[src/rtl/bp_update_scheduler.sv]
// Branch predictor table write sequencer: queues branch resolutions, drains them as
// read-modify-write updates, and runs full-table clear sweeps. Optional BP_STATS_EN adds counters.
module bp_update_scheduler #(
    parameter int WORD_SIZE  = 16,
    parameter int INDEX_BIT  = 4,
    parameter int FIFO_DEPTH = 4
) (
    input  logic                           clk,
    input  logic                           reset_n,
    input  logic                           res_valid,
    output logic                           res_ready,
    input  logic [WORD_SIZE-1:0]           res_pc,
    input  logic [WORD_SIZE-1:0]           res_target,
    input  logic                           res_taken,
    input  logic                           res_pred,
    input  logic                           clr_req,
    output logic                           clr_done,
    output logic                           mispredict,
    output logic [INDEX_BIT-1:0]           rd_index,
    input  logic [WORD_SIZE-INDEX_BIT-1:0] rd_tag,
    input  logic                           rd_valid,
    input  logic [1:0]                     rd_state,
    output logic                           wr_en,
    output logic [INDEX_BIT-1:0]           wr_index,
    output logic [WORD_SIZE-INDEX_BIT-1:0] wr_tag,
    output logic [WORD_SIZE-1:0]           wr_target,
    output logic [1:0]                     wr_state,
    output logic                           wr_valid,
    output logic                           busy
`ifdef BP_STATS_EN
    ,
    output logic [15:0]                    stat_branches,
    output logic [15:0]                    stat_mispred
`endif
);

    localparam int TAG_W = WORD_SIZE - INDEX_BIT;
    localparam int PTR_W = $clog2(FIFO_DEPTH);
    localparam int CNT_W = PTR_W + 1;
    localparam logic [CNT_W-1:0]     FULL_CNT = CNT_W'(FIFO_DEPTH);
    localparam logic [INDEX_BIT-1:0] LAST_IDX = '1;

    typedef enum logic [1:0] {
        ST_IDLE,
        ST_UPDATE,
        ST_CLEAR
    } state_t;

    function automatic logic [1:0] sat_inc(input logic [1:0] s);
        return (s == 2'd3) ? 2'd3 : s + 2'd1;
    endfunction

    function automatic logic [1:0] sat_dec(input logic [1:0] s);
        return (s == 2'd0) ? 2'd0 : s - 2'd1;
    endfunction

`ifdef BP_STATS_EN
    function automatic logic [15:0] sat_cnt(input logic [15:0] c, input logic inc);
        return (inc && c != 16'hFFFF) ? c + 16'd1 : c;
    endfunction
`endif

    state_t state, state_nxt;

    logic [WORD_SIZE-1:0] fifo_pc     [FIFO_DEPTH];
    logic [WORD_SIZE-1:0] fifo_target [FIFO_DEPTH];
    logic                 fifo_taken  [FIFO_DEPTH];
    logic [PTR_W-1:0]     wr_ptr, rd_ptr;
    logic [CNT_W-1:0]     count, count_nxt;
    logic                 fifo_empty, fifo_full;
    logic                 push, pop;
    logic                 mis_p0;

    logic [WORD_SIZE-1:0] head_pc, head_target;
    logic                 head_taken;
    logic [TAG_W-1:0]     head_tag;
    logic [INDEX_BIT-1:0] head_idx;
    logic                 hit;

    logic [INDEX_BIT-1:0] clr_idx;

    // Acceptance stage: handshake and queue bookkeeping
    assign fifo_empty = (count == '0);
    assign fifo_full  = (count == FULL_CNT);
    assign res_ready  = ~fifo_full;
    assign push       = res_valid & ~fifo_full;
    // A clear request in UPDATE holds the head entry so it is applied after the sweep
    assign pop        = (state == ST_UPDATE) & ~fifo_empty & ~clr_req;
    assign mis_p0     = push & (res_pred != res_taken);
    assign count_nxt  = count + {{PTR_W{1'b0}}, push} - {{PTR_W{1'b0}}, pop};

    always_ff @(posedge clk) begin
        if (push) begin
            fifo_pc[wr_ptr]     <= res_pc;
            fifo_target[wr_ptr] <= res_target;
            fifo_taken[wr_ptr]  <= res_taken;
        end
    end

    always_ff @(posedge clk) begin
        if (!reset_n) begin
            wr_ptr     <= '0;
            rd_ptr     <= '0;
            count      <= '0;
            mispredict <= 1'b0;
        end else begin
            if (push) wr_ptr <= wr_ptr + PTR_W'(1);
            if (pop)  rd_ptr <= rd_ptr + PTR_W'(1);
            count      <= count_nxt;
            mispredict <= mis_p0;
        end
    end

    // Lookup stage: head entry drives the table read port
    assign head_pc     = fifo_pc[rd_ptr];
    assign head_target = fifo_target[rd_ptr];
    assign head_taken  = fifo_taken[rd_ptr];
    assign head_tag    = head_pc[WORD_SIZE-1:INDEX_BIT];
    assign head_idx    = head_pc[INDEX_BIT-1:0];
    assign rd_index    = fifo_empty ? '0 : head_idx;
    assign hit         = rd_valid & (rd_tag == head_tag);

    always_ff @(posedge clk) begin
        if (!reset_n) begin
            state    <= ST_IDLE;
            clr_idx  <= '0;
            clr_done <= 1'b0;
        end else begin
            state    <= state_nxt;
            clr_done <= (state == ST_CLEAR) && (clr_idx == LAST_IDX);
            if (state == ST_CLEAR) clr_idx <= clr_idx + INDEX_BIT'(1);
        end
    end

    always_comb begin
        state_nxt = state;
        case (state)
            ST_IDLE: begin
                if (clr_req)          state_nxt = ST_CLEAR;
                else if (!fifo_empty) state_nxt = ST_UPDATE;
            end
            ST_UPDATE: begin
                if (clr_req)                state_nxt = ST_CLEAR;
                else if (count_nxt == '0)   state_nxt = ST_IDLE;
            end
            ST_CLEAR: begin
                if (clr_idx == LAST_IDX)    state_nxt = ST_IDLE;
            end
            default: state_nxt = ST_IDLE;
        endcase
    end

    // Write stage: table write port, valid the same cycle the entry pops
    always_comb begin
        wr_en     = 1'b0;
        wr_index  = '0;
        wr_tag    = '0;
        wr_target = '0;
        wr_state  = 2'd0;
        wr_valid  = 1'b0;
        case (state)
            ST_UPDATE: begin
                if (pop && (hit || head_taken)) begin
                    wr_en     = 1'b1;
                    wr_index  = head_idx;
                    wr_tag    = head_tag;
                    // Direct branches resolve to the stored target on a hit, so rewriting it is safe
                    wr_target = head_target;
                    wr_valid  = 1'b1;
                    if (!hit)           wr_state = 2'd2;
                    else if (head_taken) wr_state = sat_inc(rd_state);
                    else                wr_state = sat_dec(rd_state);
                end
            end
            ST_CLEAR: begin
                wr_en    = 1'b1;
                wr_index = clr_idx;
            end
            default: ;
        endcase
    end

    assign busy = (state != ST_IDLE);

`ifdef BP_STATS_EN
    // Clearing on clr_done still counts an event accepted in that same cycle
    always_ff @(posedge clk) begin
        if (!reset_n) begin
            stat_branches <= '0;
            stat_mispred  <= '0;
        end else begin
            stat_branches <= sat_cnt(clr_done ? 16'h0 : stat_branches, push);
            stat_mispred  <= sat_cnt(clr_done ? 16'h0 : stat_mispred, mis_p0);
        end
    end
`endif

endmodule

[config.mk]
export PLATFORM = asap7
export DESIGN_NAME = bp_update_scheduler
export DESIGN_NICKNAME = d
export VERILOG_FILES = /design/src/rtl/bp_update_scheduler.sv
export SDC_FILE = /design/constraint.sdc
export NUM_CORES = 1
export LEC_CHECK = 0
export BUFFER_PORTS_ARGS = -buffer_cell BUFx2_ASAP7_75t_R
export CAP_MARGIN = 15
export CORE_MARGIN = 2
export CORE_UTILIZATION = 30
export CORNER = BC
export CTS_CLUSTER_DIAMETER = 50
export DETAILED_ROUTE_END_ITERATION = 12
export PLACE_DENSITY = 0.54
export SLEW_MARGIN = 40
export SYNTH_ARGS = -nofsm -noshare
export SYNTH_HDL_FRONTEND = slang
export SYNTH_SLANG_ARGS = --single-unit
[constraint.sdc]
# times in ps, capacitances in fF
create_clock -name clk -period 245 [get_ports clk]
set_input_delay 24.5 -clock clk [delete_from_list [all_inputs] [get_ports clk]]
set_output_delay 24.5 -clock clk [all_outputs]
set_load 3 [all_outputs]
[asap7_excerpts/config.mk]
# From asap7/config.mk (excerpt)
# A value set with ?= is a default, which the design's own settings replace.
export DONT_USE_CELLS          = *x1p*_ASAP7* *xp*_ASAP7*
export DONT_USE_CELLS          += SDF* ICG*
export MIN_ROUTING_LAYER       ?= M2
export MIN_CLK_ROUTING_LAYER   ?= M4
export MAX_ROUTING_LAYER       ?= M7
[asap7_excerpts/tech.lef]
# From asap7/lef/asap7_tech_1x_201209.lef (excerpt)
LAYER M1
  TYPE ROUTING ;
  DIRECTION VERTICAL ;
  PITCH 0.036 ;
  WIDTH 0.018 ;
END M1
LAYER M2
  TYPE ROUTING ;
  DIRECTION HORIZONTAL ;
  WIDTH 0.018 ;
  PITCH 0.045 0.036 ;
END M2
LAYER M3
  TYPE ROUTING ;
  DIRECTION VERTICAL ;
  PITCH 0.036 ;
  WIDTH 0.018 ;
END M3
LAYER M4
  TYPE ROUTING ;
  DIRECTION HORIZONTAL ;
  PITCH 0.048 ;
  WIDTH 0.024 ;
END M4
LAYER M5
  TYPE ROUTING ;
  DIRECTION VERTICAL ;
  PITCH 0.048 ;
  WIDTH 0.024 ;
END M5
LAYER M6
  TYPE ROUTING ;
  DIRECTION HORIZONTAL ;
  PITCH 0.064 ;
  WIDTH 0.032 ;
END M6
LAYER M7
  TYPE ROUTING ;
  DIRECTION VERTICAL ;
  PITCH 0.064 ;
  WIDTH 0.032 ;
  TYPE ROUTING ;
  DIRECTION VERTICAL ;
END M7
# From asap7/lef/asap7sc7p5t_28_R_1x_220121a.lef (excerpt)
SITE asap7sc7p5t
  CLASS CORE ;
  SIZE 0.054 BY 0.270 ;
END asap7sc7p5t
[asap7_excerpts/setRC.tcl]
# From asap7/setRC.tcl (excerpt)
# Resistance in kohm and capacitance in fF, per um of wire. Final timing uses extracted values instead.
set_layer_rc -layer M2 -resistance 4.62311E-02 -capacitance 1.84542E-01
set_layer_rc -layer M3 -resistance 3.63251E-02 -capacitance 1.53955E-01
set_layer_rc -layer M4 -resistance 2.03083E-02 -capacitance 1.89434E-01
set_layer_rc -layer M5 -resistance 1.93005E-02 -capacitance 1.71593E-01
set_layer_rc -layer M6 -resistance 1.18619E-02 -capacitance 1.76146E-01
set_layer_rc -layer M7 -resistance 1.25311E-02 -capacitance 1.47030E-01
set_wire_rc -signal -resistance 3.23151E-02 -capacitance 1.73323E-01
set_wire_rc -clock -resistance 5.13971E-02 -capacitance 1.44549E-01
[asap7_excerpts/cells.lib]
/* Excerpt of the cell library that the flow read, with its values unchanged. It holds, for a
   selection of cell families, the type with the most total area after synthesis. It also covers
   part of the worst setup path after layout. Delay tables are given for some arcs of that path.
   Units and nominal conditions, the same in each file, are given once. Other cells, attributes and
   tables are omitted. */
/* asap7/lib/NLDM/asap7sc7p5t_AO_RVT_FF_nldm_211120.lib.gz */
library (asap7sc7p5t_AO_RVT_FF_nldm_211120) {
  delay_model : table_lookup;
  capacitive_load_unit (1,ff);
  leakage_power_unit : "1pW";
  time_unit : "1ps";
  voltage_unit : "1V";
  input_threshold_pct_fall : 50;
  input_threshold_pct_rise : 50;
  nom_temperature : 0;
  nom_voltage : 0.77;
  output_threshold_pct_fall : 50;
  output_threshold_pct_rise : 50;
  slew_lower_threshold_pct_fall : 10;
  slew_lower_threshold_pct_rise : 10;
  slew_upper_threshold_pct_fall : 90;
  slew_upper_threshold_pct_rise : 90;
  operating_conditions (PVT_0P77V_0C) {
    process : 1;
    temperature : 0;
    voltage : 0.77;
  }
  cell (AO21x1_ASAP7_75t_R) {
    area : 0.08748;
    leakage_power () {
      value : 82.0151;
    }
    pin (Y) {
      direction : output;
      function : "(A1 * A2) + (B)";
    }
    pin (A1) {
      direction : input;
      capacitance : 0.620008;
      rise_capacitance : 0.620008;
      fall_capacitance : 0.611597;
    }
    pin (A2) {
      direction : input;
      capacitance : 0.634173;
      rise_capacitance : 0.634173;
      fall_capacitance : 0.634001;
    }
    pin (B) {
      direction : input;
      capacitance : 0.634463;
      rise_capacitance : 0.626818;
      fall_capacitance : 0.634463;
    }
  }
}
/* asap7/lib/NLDM/asap7sc7p5t_INVBUF_RVT_FF_nldm_220122.lib.gz */
library (asap7sc7p5t_INVBUF_RVT_FF_nldm_211120) {
  lu_table_template (delay_template_7x7_x1) {
    variable_1 : input_net_transition;
    variable_2 : total_output_net_capacitance;
  }
  cell (BUFx3_ASAP7_75t_R) {
    area : 0.08748;
    pin (Y) {
      direction : output;
      function : "A";
      timing () {
        related_pin : "A";
        timing_sense : positive_unate;
        timing_type : combinational;
        cell_rise (delay_template_7x7_x1) {
          index_1 ("5, 10, 20, 40, 80, 160, 320");
          index_2 ("1.44, 2.88, 5.76, 11.52, 23.04, 46.08, 92.16");
          values ( \
            "11.5991, 13.2707, 16.1685, 21.4832, 31.7658, 52.1587, 92.8633", \
            "13.1278, 14.7776, 17.6644, 22.9715, 33.2555, 53.6453, 94.3518", \
            "15.8255, 17.495, 20.3944, 25.6585, 35.9459, 56.3511, 97.0527", \
            "19.397, 21.1285, 24.0605, 29.4169, 39.6587, 60.0748, 100.767", \
            "24.01, 25.8579, 28.8689, 34.2457, 44.549, 64.9698, 105.804", \
            "29.7434, 31.8028, 35.0564, 40.4207, 50.6544, 71.1613, 111.883", \
            "36.184, 38.5544, 42.1955, 48.0169, 58.3653, 78.6883, 119.356" \
          );
        }
      }
    }
    pin (A) {
      direction : input;
      capacitance : 0.693513;
      rise_capacitance : 0.693366;
      fall_capacitance : 0.693513;
    }
  }
}
/* asap7/lib/NLDM/asap7sc7p5t_OA_RVT_FF_nldm_211120.lib.gz */
library (asap7sc7p5t_OA_RVT_FF_nldm_211120) {
  cell (OA211x2_ASAP7_75t_R) {
    area : 0.11664;
    leakage_power () {
      value : 109.87;
    }
    pin (Y) {
      direction : output;
      function : "(A1 * B * C) + (A2 * B * C)";
    }
    pin (A1) {
      direction : input;
      capacitance : 0.541166;
      rise_capacitance : 0.536639;
      fall_capacitance : 0.541166;
    }
    pin (A2) {
      direction : input;
      capacitance : 0.570419;
      rise_capacitance : 0.570067;
      fall_capacitance : 0.570419;
    }
    pin (B) {
      direction : input;
      capacitance : 0.437017;
      rise_capacitance : 0.437017;
      fall_capacitance : 0.430291;
    }
    pin (C) {
      direction : input;
      capacitance : 0.447261;
      rise_capacitance : 0.447261;
      fall_capacitance : 0.439142;
    }
  }
}
/* asap7/lib/NLDM/asap7sc7p5t_SIMPLE_RVT_FF_nldm_211120.lib.gz */
library (asap7sc7p5t_SIMPLE_RVT_FF_nldm_250407) {
  lu_table_template (delay_template_7x7) {
    variable_1 : input_net_transition;
    variable_2 : total_output_net_capacitance;
  }
  cell (NAND2x1_ASAP7_75t_R) {
    area : 0.08748;
    cell_leakage_power : 73.0228;
    leakage_power () {
      value : 73.0228;
    }
    pin (Y) {
      direction : output;
      function : "(!A) + (!B)";
    }
    pin (A) {
      direction : input;
      capacitance : 1.07898;
      rise_capacitance : 1.07898;
      fall_capacitance : 1.04531;
    }
    pin (B) {
      direction : input;
      capacitance : 1.08055;
      rise_capacitance : 1.07894;
      fall_capacitance : 1.08055;
    }
  }
  cell (NOR2x1_ASAP7_75t_R) {
    area : 0.08748;
    cell_leakage_power : 45.8729;
    leakage_power () {
      value : 45.8729;
    }
    pin (Y) {
      direction : output;
      function : "(!A * !B)";
    }
    pin (A) {
      direction : input;
      capacitance : 1.08944;
      rise_capacitance : 1.05275;
      fall_capacitance : 1.08944;
    }
    pin (B) {
      direction : input;
      capacitance : 1.10419;
      rise_capacitance : 1.10419;
      fall_capacitance : 1.10223;
    }
  }
  cell (XNOR2x2_ASAP7_75t_R) {
    area : 0.16038;
    pin (Y) {
      direction : output;
      function : "(A * B) + (!A * !B)";
      timing () {
        related_pin : "B";
        timing_sense : non_unate;
        timing_type : combinational;
        cell_rise (delay_template_7x7) {
          index_1 ("5, 10, 20, 40, 80, 160, 320");
          index_2 ("1.44, 2.88, 5.76, 11.52, 23.04, 46.08, 92.16");
          values ( \
            "20.2804, 22.5535, 26.6155, 34.3538, 49.5949, 79.9903, 140.713", \
            "21.748, 24.0141, 28.081, 35.8203, 51.0566, 81.4498, 142.173", \
            "24.3823, 26.647, 30.717, 38.4573, 53.7024, 84.1071, 144.818", \
            "27.984, 30.251, 34.3231, 42.0639, 57.2969, 87.6904, 148.423", \
            "33.1852, 35.4639, 39.5367, 47.2814, 62.5536, 92.9038, 153.617", \
            "40.6356, 42.9341, 47.0218, 54.7773, 70.0252, 100.459, 161.107", \
            "51.6216, 53.9281, 58.0407, 65.8239, 81.1063, 111.496, 172.279" \
          );
        }
      }
    }
    pin (A) {
      direction : input;
      capacitance : 1.08224;
      rise_capacitance : 1.07583;
      fall_capacitance : 1.08224;
    }
    pin (B) {
      direction : input;
      capacitance : 1.01434;
      rise_capacitance : 1.01434;
      fall_capacitance : 0.918217;
    }
  }
}
/* asap7/lib/NLDM/asap7sc7p5t_SEQ_RVT_FF_nldm_220123.lib */
library (asap7sc7p5t_SEQ_RVT_FF_nldm_220123) {
  cell (DFFHQNx1_ASAP7_75t_R) {
    area : 0.2916;
    leakage_power () {
      value : 150.698;
    }
    pin (QN) {
      direction : output;
      function : "IQN";
    }
    pin (CLK) {
      direction : input;
      capacitance : 0.52201;
      rise_capacitance : 0.517449;
      fall_capacitance : 0.52201;
    }
    pin (D) {
      direction : input;
      capacitance : 0.62135;
      rise_capacitance : 0.62135;
      fall_capacitance : 0.619256;
    }
    ff (IQN,IQNN) {
      clocked_on : "CLK";
      next_state : "!D";
    }
  }
}
==> Word-level counts from Yosys, hierarchy flattened <==
Memory sizes are Yosys's and may differ from the RTL's. A register that Yosys moved wholly into a read port is not among the register bits.
Index checks and enable logic that the tools add are counted.
Widths: inputs -> output; s select.
{ "totals": {"elab_cells": 74, "ramBits": 132, "output_inout_bits": 44, "memories": 3, "reg_bits": 15} }
{ "mem_list": {"columns": ["memory", "depth", "width", "rd", "rd_ports_with_merged_regs", "write_ports", "line", "source"], "rows": [
  ["fifo_pc", 4, 16, 1, 1, 1, "65", "logic [WORD_SIZE-1:0] fifo_pc [FIFO_DEPTH];"],
  ["fifo_target", 4, 16, 1, 1, 1, "66", "logic [WORD_SIZE-1:0] fifo_target [FIFO_DEPTH];"],
  ["fifo_taken", 4, 1, 1, 1, 1, "67", "logic fifo_taken [FIFO_DEPTH];"]
]} }
{ "op_classes": {"addsub": 7, "bitwise_logic": 8, "reduce_logical": 9, "eq_ne": 10, "n_mux": 30} }
{ "op_table": {"columns": ["op", "count"], "rows": [
  ["$mux 2", 17],
  ["$mux 16", 2],
  ["$mux 12", 2],
  ["$eq 12x12->1", 1],
  ["$mux 4", 2],
  ["$pmux 4 s2", 1],
  ["$add 2x1->2 const B", 3],
  ["$logic_not 3->1", 2],
  ["$pmux 2 s3", 1],
  ["$and 1x1->1", 5],
  ["$add 4x1->4 const B", 1],
  ["$eq 2x2->1 const B", 2],
  ["$eq 4x4->1 const B", 1],
  ["$logic_not 2->1", 2],
  ["$mux 1", 4],
  ["$add 3x1->3", 1],
  ["$eq 3x3->1 const B", 1],
  ["$ne 3x2->1 const B", 1],
  ["$ne 3x3->1 const B", 1],
  ["$not 1->1", 3],
  ["$reduce_and 3->1", 1],
  ["$sub 3x1->3", 1],
  ["$eq 2x1->1 const B", 1],
  ["$logic_and 1x1->1", 2],
  ["other kinds (6)", 6]
]} }

==> Logic depth before layout (Yosys ltp) <==
{ "logic_depth": {"word_depth": 9, "depth_mapped": 11, "mapped_depth_nobuf": 11} }

==> Worst setup path after synthesis <==
Ideal clock, no wire load.
{ "synth_path": {"path_type": "register to register", "start": "register count[1]", "end": "register state[0]", "required_time_ps": 229.9, "path_stages_with_launch": 12, "t_arrival_ps": 266.0, "slack_ps": -36.1, "synth_period_minus_slack_ps": 281.1, "setup_time_ps": 15.1, "path_cell_list": "DFFHQNx1 INVx1 OR3x1 AND2x2 XNOR2x2 NOR2x1 FAx1 XOR2x2 XNOR2x2 NAND2x1 OA211x2 OA21x2"} }
{ "synth_via": {"elab_chain_cells": 8, "elab_cells_between_ends": 13, "cone_classes": "2 x add/sub; 3 x eq/ne; 5 x bitwise; 3 x reduce/logical"} }
{ "synth_lines": {"columns": ["item", "line", "source"], "rows": [
  ["start: declaration", "69", "logic [CNT_W-1:0] count, count_nxt;"],
  ["start signal: assignment", "109", "count <= count_nxt;"],
  ["$eq 3x3->1", "84", "assign fifo_full = (count == FULL_CNT);"],
  ["$not 1->1", null, null],
  ["named net res_ready", "11", "output logic res_ready,"],
  ["$and 1x1->1", "86", "assign push = res_valid & ~fifo_full;"],
  ["$add 3x1->3", "90", "assign count_nxt = count + {{PTR_W{1'b0}}, push} - {{PTR_W{1'b0}}, pop};"],
  ["$sub 3x1->3", "90", null],
  ["$logic_not 3->1", "144", "else if (count_nxt == '0) state_nxt = ST_IDLE;"],
  ["$ne 3x2->1 (no source line)", null, null],
  ["$reduce_and 3->1 (no source line)", null, null],
  ["end signal: assignment", "129", "state <= state_nxt;"],
  ["end: declaration", "63", "state_t state, state_nxt;"]
]} }
The timed path passes the listed nets, and every way through them passes these cells.
A chain may end at the register's enable or synchronous reset.

==> Use of the excerpt's cells after synthesis <==
{ "synth_cell_usage": {"columns": ["cell_type", "count", "area_um2"], "rows": [
  ["DFFHQNx1", 149, 43.448],
  ["AO21x1", 160, 13.997],
  ["NOR2x1", 137, 11.985],
  ["OA211x2", 59, 6.882],
  ["NAND2x1", 49, 4.287],
  ["XNOR2x2", 12, 1.925],
  ["BUFx3", 4, 0.350],
  ["types not in the excerpt (35)", 277, 25.136],
  ["all cells", 847, 108.009]
]} }

==> Slew, load and delay along the final worst setup path <==
Extracted parasitics: loads include the wires, and delays are computed at the effective capacitance, not at the whole load.
{ "layout_path_start": {"path_type": "register to output", "launch_clock_arrival_ps": 63.4} }
{ "layout_arcs": {"columns": ["cell_type", "pins", "edges", "input_wire_delay_ps", "input_slew_ps", "output_load_fF", "cell_delay_ps"], "rows": [
  ["DFFHQNx2", "CLK -> QN", "rise -> rise", 0.0, 12.9, 2.75, 45.1],
  ["BUFx6f", "A -> Y", "rise -> rise", 0.1, 19.7, 8.96, 18.4],
  ["BUFx6f", "A -> Y", "rise -> rise", 0.4, 13.0, 5.63, 14.9],
  ["NAND2x2", "B -> Y", "rise -> fall", 0.6, 9.5, 0.49, 5.0],
  ["OA211x2", "B -> Y", "fall -> fall", 0.0, 6.6, 0.74, 24.7],
  ["AO21x2", "B -> Y", "fall -> fall", 0.1, 9.3, 2.28, 20.4],
  ["XNOR2x2", "B -> Y", "fall -> rise", 0.4, 10.7, 1.47, 21.9],
  ["AND5x2", "C -> Y", "rise -> rise", 0.2, 8.9, 2.31, 29.7],
  ["AO31x2", "A1 -> Y", "rise -> rise", 0.4, 14.6, 7.39, 26.2],
  ["BUFx4f", "A -> Y", "rise -> rise", 2.6, 29.3, 6.64, 20.8],
  ["AO32x2", "A2 -> Y", "rise -> rise", 0.7, 14.2, 1.67, 23.1],
  ["BUFx3", "A -> Y", "rise -> rise", 0.3, 13.0, 3.28, 15.8]
]} }
{ "layout_capture": {"t_arrival_ps": 335.6, "required_time_ps": 220.5, "slack_ps": -115.1} }

==> reports/qor.csv <==
metric,value,unit
cpLargestDelayFamily,compound AO/OA/AOI/OAI gates,
critPathCapture,wr_index[2],
rr_endpoint,state[0],
dieHeight,22.97,µm
ys_seq_area_frac,0.4023,
grt_pass1_vias,7727,
synth_warnings,1,
synth_flop_cell,DFFHQNx1,
fmax,2777,MHz
regArea,43.46,µm²
clockRootBuffer,BUFx4,
required,221,ps
reg2reg_slack,-3,ps
worst-path-stages,11,
synthTopCellsByArea,"DFFHQNx1 40%, AO21x1 13%, NOR2x1 11%",
hold_violations,0,
cpMostUsedCell,BUFx6f,
worstHoldStart,res_pc[3],
yosys.area.top_type_share,0.4023,
dp_hpwl,1782,µm
drcViolationCount,0,
finalWirelength,2605,µm
worst_pin_slew,116.0,ps
layout_setup_ws,-115.1,ps
coreArea,352.1,µm²
yosysMostFrequentCell,AO21x1,
cts_tree,built,
worstPathCellList,BUFx6f > BUFx6f > NAND2x2 > OA211x2 > AO21x2 > XNOR2x2 > AND5x2 > AO31x2 > BUFx4f > AO32x2 > BUFx3,
fin_crit,360.1,ps
rsz0062_at_grt,true,
ff2ff_path_depth,11,
cpMaxStageDelayCell,DFFHQNx2,
final_util,0.4140,
fill_cells,1749,
initial_utilization,0.3068,
cts_sinks,149,
critical_path.max_fanout,9,
maxSlewViolCount,0,
diodes,0,
multi_input_area,58.38,µm²
p_leak,98.75,nW
cp-end-kind,output port,
start_kind,flop,
finClkSkew,4.327,ps
port_buffers,96,
ant_nets,0,
synth_nets,901,
viasPerCell,6.354,
die_area,527.8,µm²
pin_count,97,
grt_pass1_wl,4066,µm
critPathKind,reg -> out,
r2r_start,count[1],
clk_path_buf_depth,2,
crit_arrival,336,ps
synth_cell_type_count,42,
whs,2.725,ps
setup_viol,41,
synthTopCellsByCount,"160 x AO21x1, 149 x DFFHQNx1, 137 x NOR2x1",
via_count,8248,
synthArstFlopShare,0,
die_w,22.97,µm
synthesis.area,108.0,µm²
slew_headroom,0.6376,
path_clk_slew,14,ps
first_pass_iters,2,
place.gp.congestion,0.5457,
drv_cap,0,
min_path_type,in -> reg,
p_per_area,36130,mW/mm²
layout-drive-gt1-share,0.4716,
violations,setup timing,
ys_ff_latch,149,
synth.avg_cell_area,0.1275,µm²
area_growth,34.97,%
yosys.area.top_type,DFFHQNx1,
avgRoutedWirePerCell,2.007,µm
cts_made_buffers,17,
nets,1201,
grt_use_total,0.05950,
netlist_instances,847,
grt_max_degree,43,
min_period_over_period,1.470,
htreeDepth,4,
drt_iter0_drc,199,
slowest_delay,45,ps
grt-ovfl-total,0,
total_power,0.005268,W
clock_latency,64,ps
status,"complete, but fails checks",
critPathBufInv,4,
rows,69,
irDropWorstVdd,7807,µV
logic make-up (layout without fill, tap and decap cells):
family,count (synthesis),after routing,share of synthesized area
and+or+nand+nor,281,281,0.2350
AOI/OAI and AO/OA,274,274,0.2635
DFF,149,149,0.4023
buffers and inverters,126,439,0.07384
xor gates and xnor gates,15,15,0.02227
adders and majority gates,2,2,0.003105
sequential cells by signal, indices dropped and copies added, names as in the netlist, 2 cells and up, named ones only:
| register | cells |
|---|---|
| clr_idx | 4 |
| count | 3 |
| fifo_pc | 64 |
| rd_ptr | 2 |
| wr_ptr | 2 |
| fifo_target | 64 |
| state | 2 |
| fifo_taken | 4 |
where the power goes:
group / leakage (nW) / switching, W / internal, W
clock: 5.83 / 0.000413 / 0.000643
sequential: 22.9 / 0.000325 / 0.00171
combinational: 70.0 / 0.000853 / 0.00133
stage by stage:
stage	worst slack [ps]	TNS, ps	area [µm²]	cells
floorplan	-26.40	-516.3	109.8	847
global placement	-48.35	-1563	126.7	1140
detailed placement	-51.17	-1678	126.7	1140
CTS	-117.9	-4217	144.4	1292
global route	-125.9	-4630	145.8	1298
finish	-115.1	-4205	145.8	1298
worst min-delay path by stage:
stage,to,slack (ps),cells past startpoint
after floorplan,mispredict,24,1
after global placement,fifo_target[1][0],45,2
after detailed placement,fifo_target[0][0],45,2
after CTS,fifo_target[2][12],0.07,4
after global routing,fifo_pc[3][3],0.08,4
final,fifo_pc[3][3],3,4
metal layers:
metal	part of all wire	wire length [µm]	vias to the layer above	GRT usage
M1	-	-	3446	-
M2	0.47	1221	4458	0.1467
M3	0.45	1161	281	0.1095
M4	0.058	151	63	0.01728
M5	0.027	70	0	0.01699
M6	0	0	0	0
M7	0	0	-	0
repair_timing:
item	in CTS	in global routing
hold buffers	110	3
pin swaps	7	6
setup endpoints to repair	41	41
endpoints found under the hold margin	148	6
resized for setup	71	23
setup buffers	5	3
cloned	5	1
cell type report:
class / count / area share
multi-input combinational: 572 / 0.4004
sequential: 149 / 0.2981
timing repair buffer: 341 / 0.2068
clock buffer: 24 / 0.03660
tap: 138 / 0.02760
inverter: 66 / 0.02190
clock inverter: 8 / 0.008501
tightest hold or removal path, cell delays in order:
cell	delay [ps]
BUFx2	11
BUFx2	12
BUFx2	15
AO21x1	15
cell usage in the layout (no fill, tap or decap), types with 5 or more instances in the layout:
master    count
BUFx2       178
NAND2x1      48
NOR2x1      137
AOI211x1      5
BUFx6f       34
AND2x2       27
AO21x2        6
INVx1        64
AND3x1       11
OA211x2      59
OAI21x1      11
XNOR2x2      12
BUFx4f        8
AND3x2        5
OR2x2        14
BUFx10       16
DFFHQNx1    148
OA21x2        8
OR3x1         6
AO21x1      154
AND3x4       11
AND2x4        9
BUFx3       118
AOI21x1      12
Note: power is estimated with default switching activity, not from simulation.
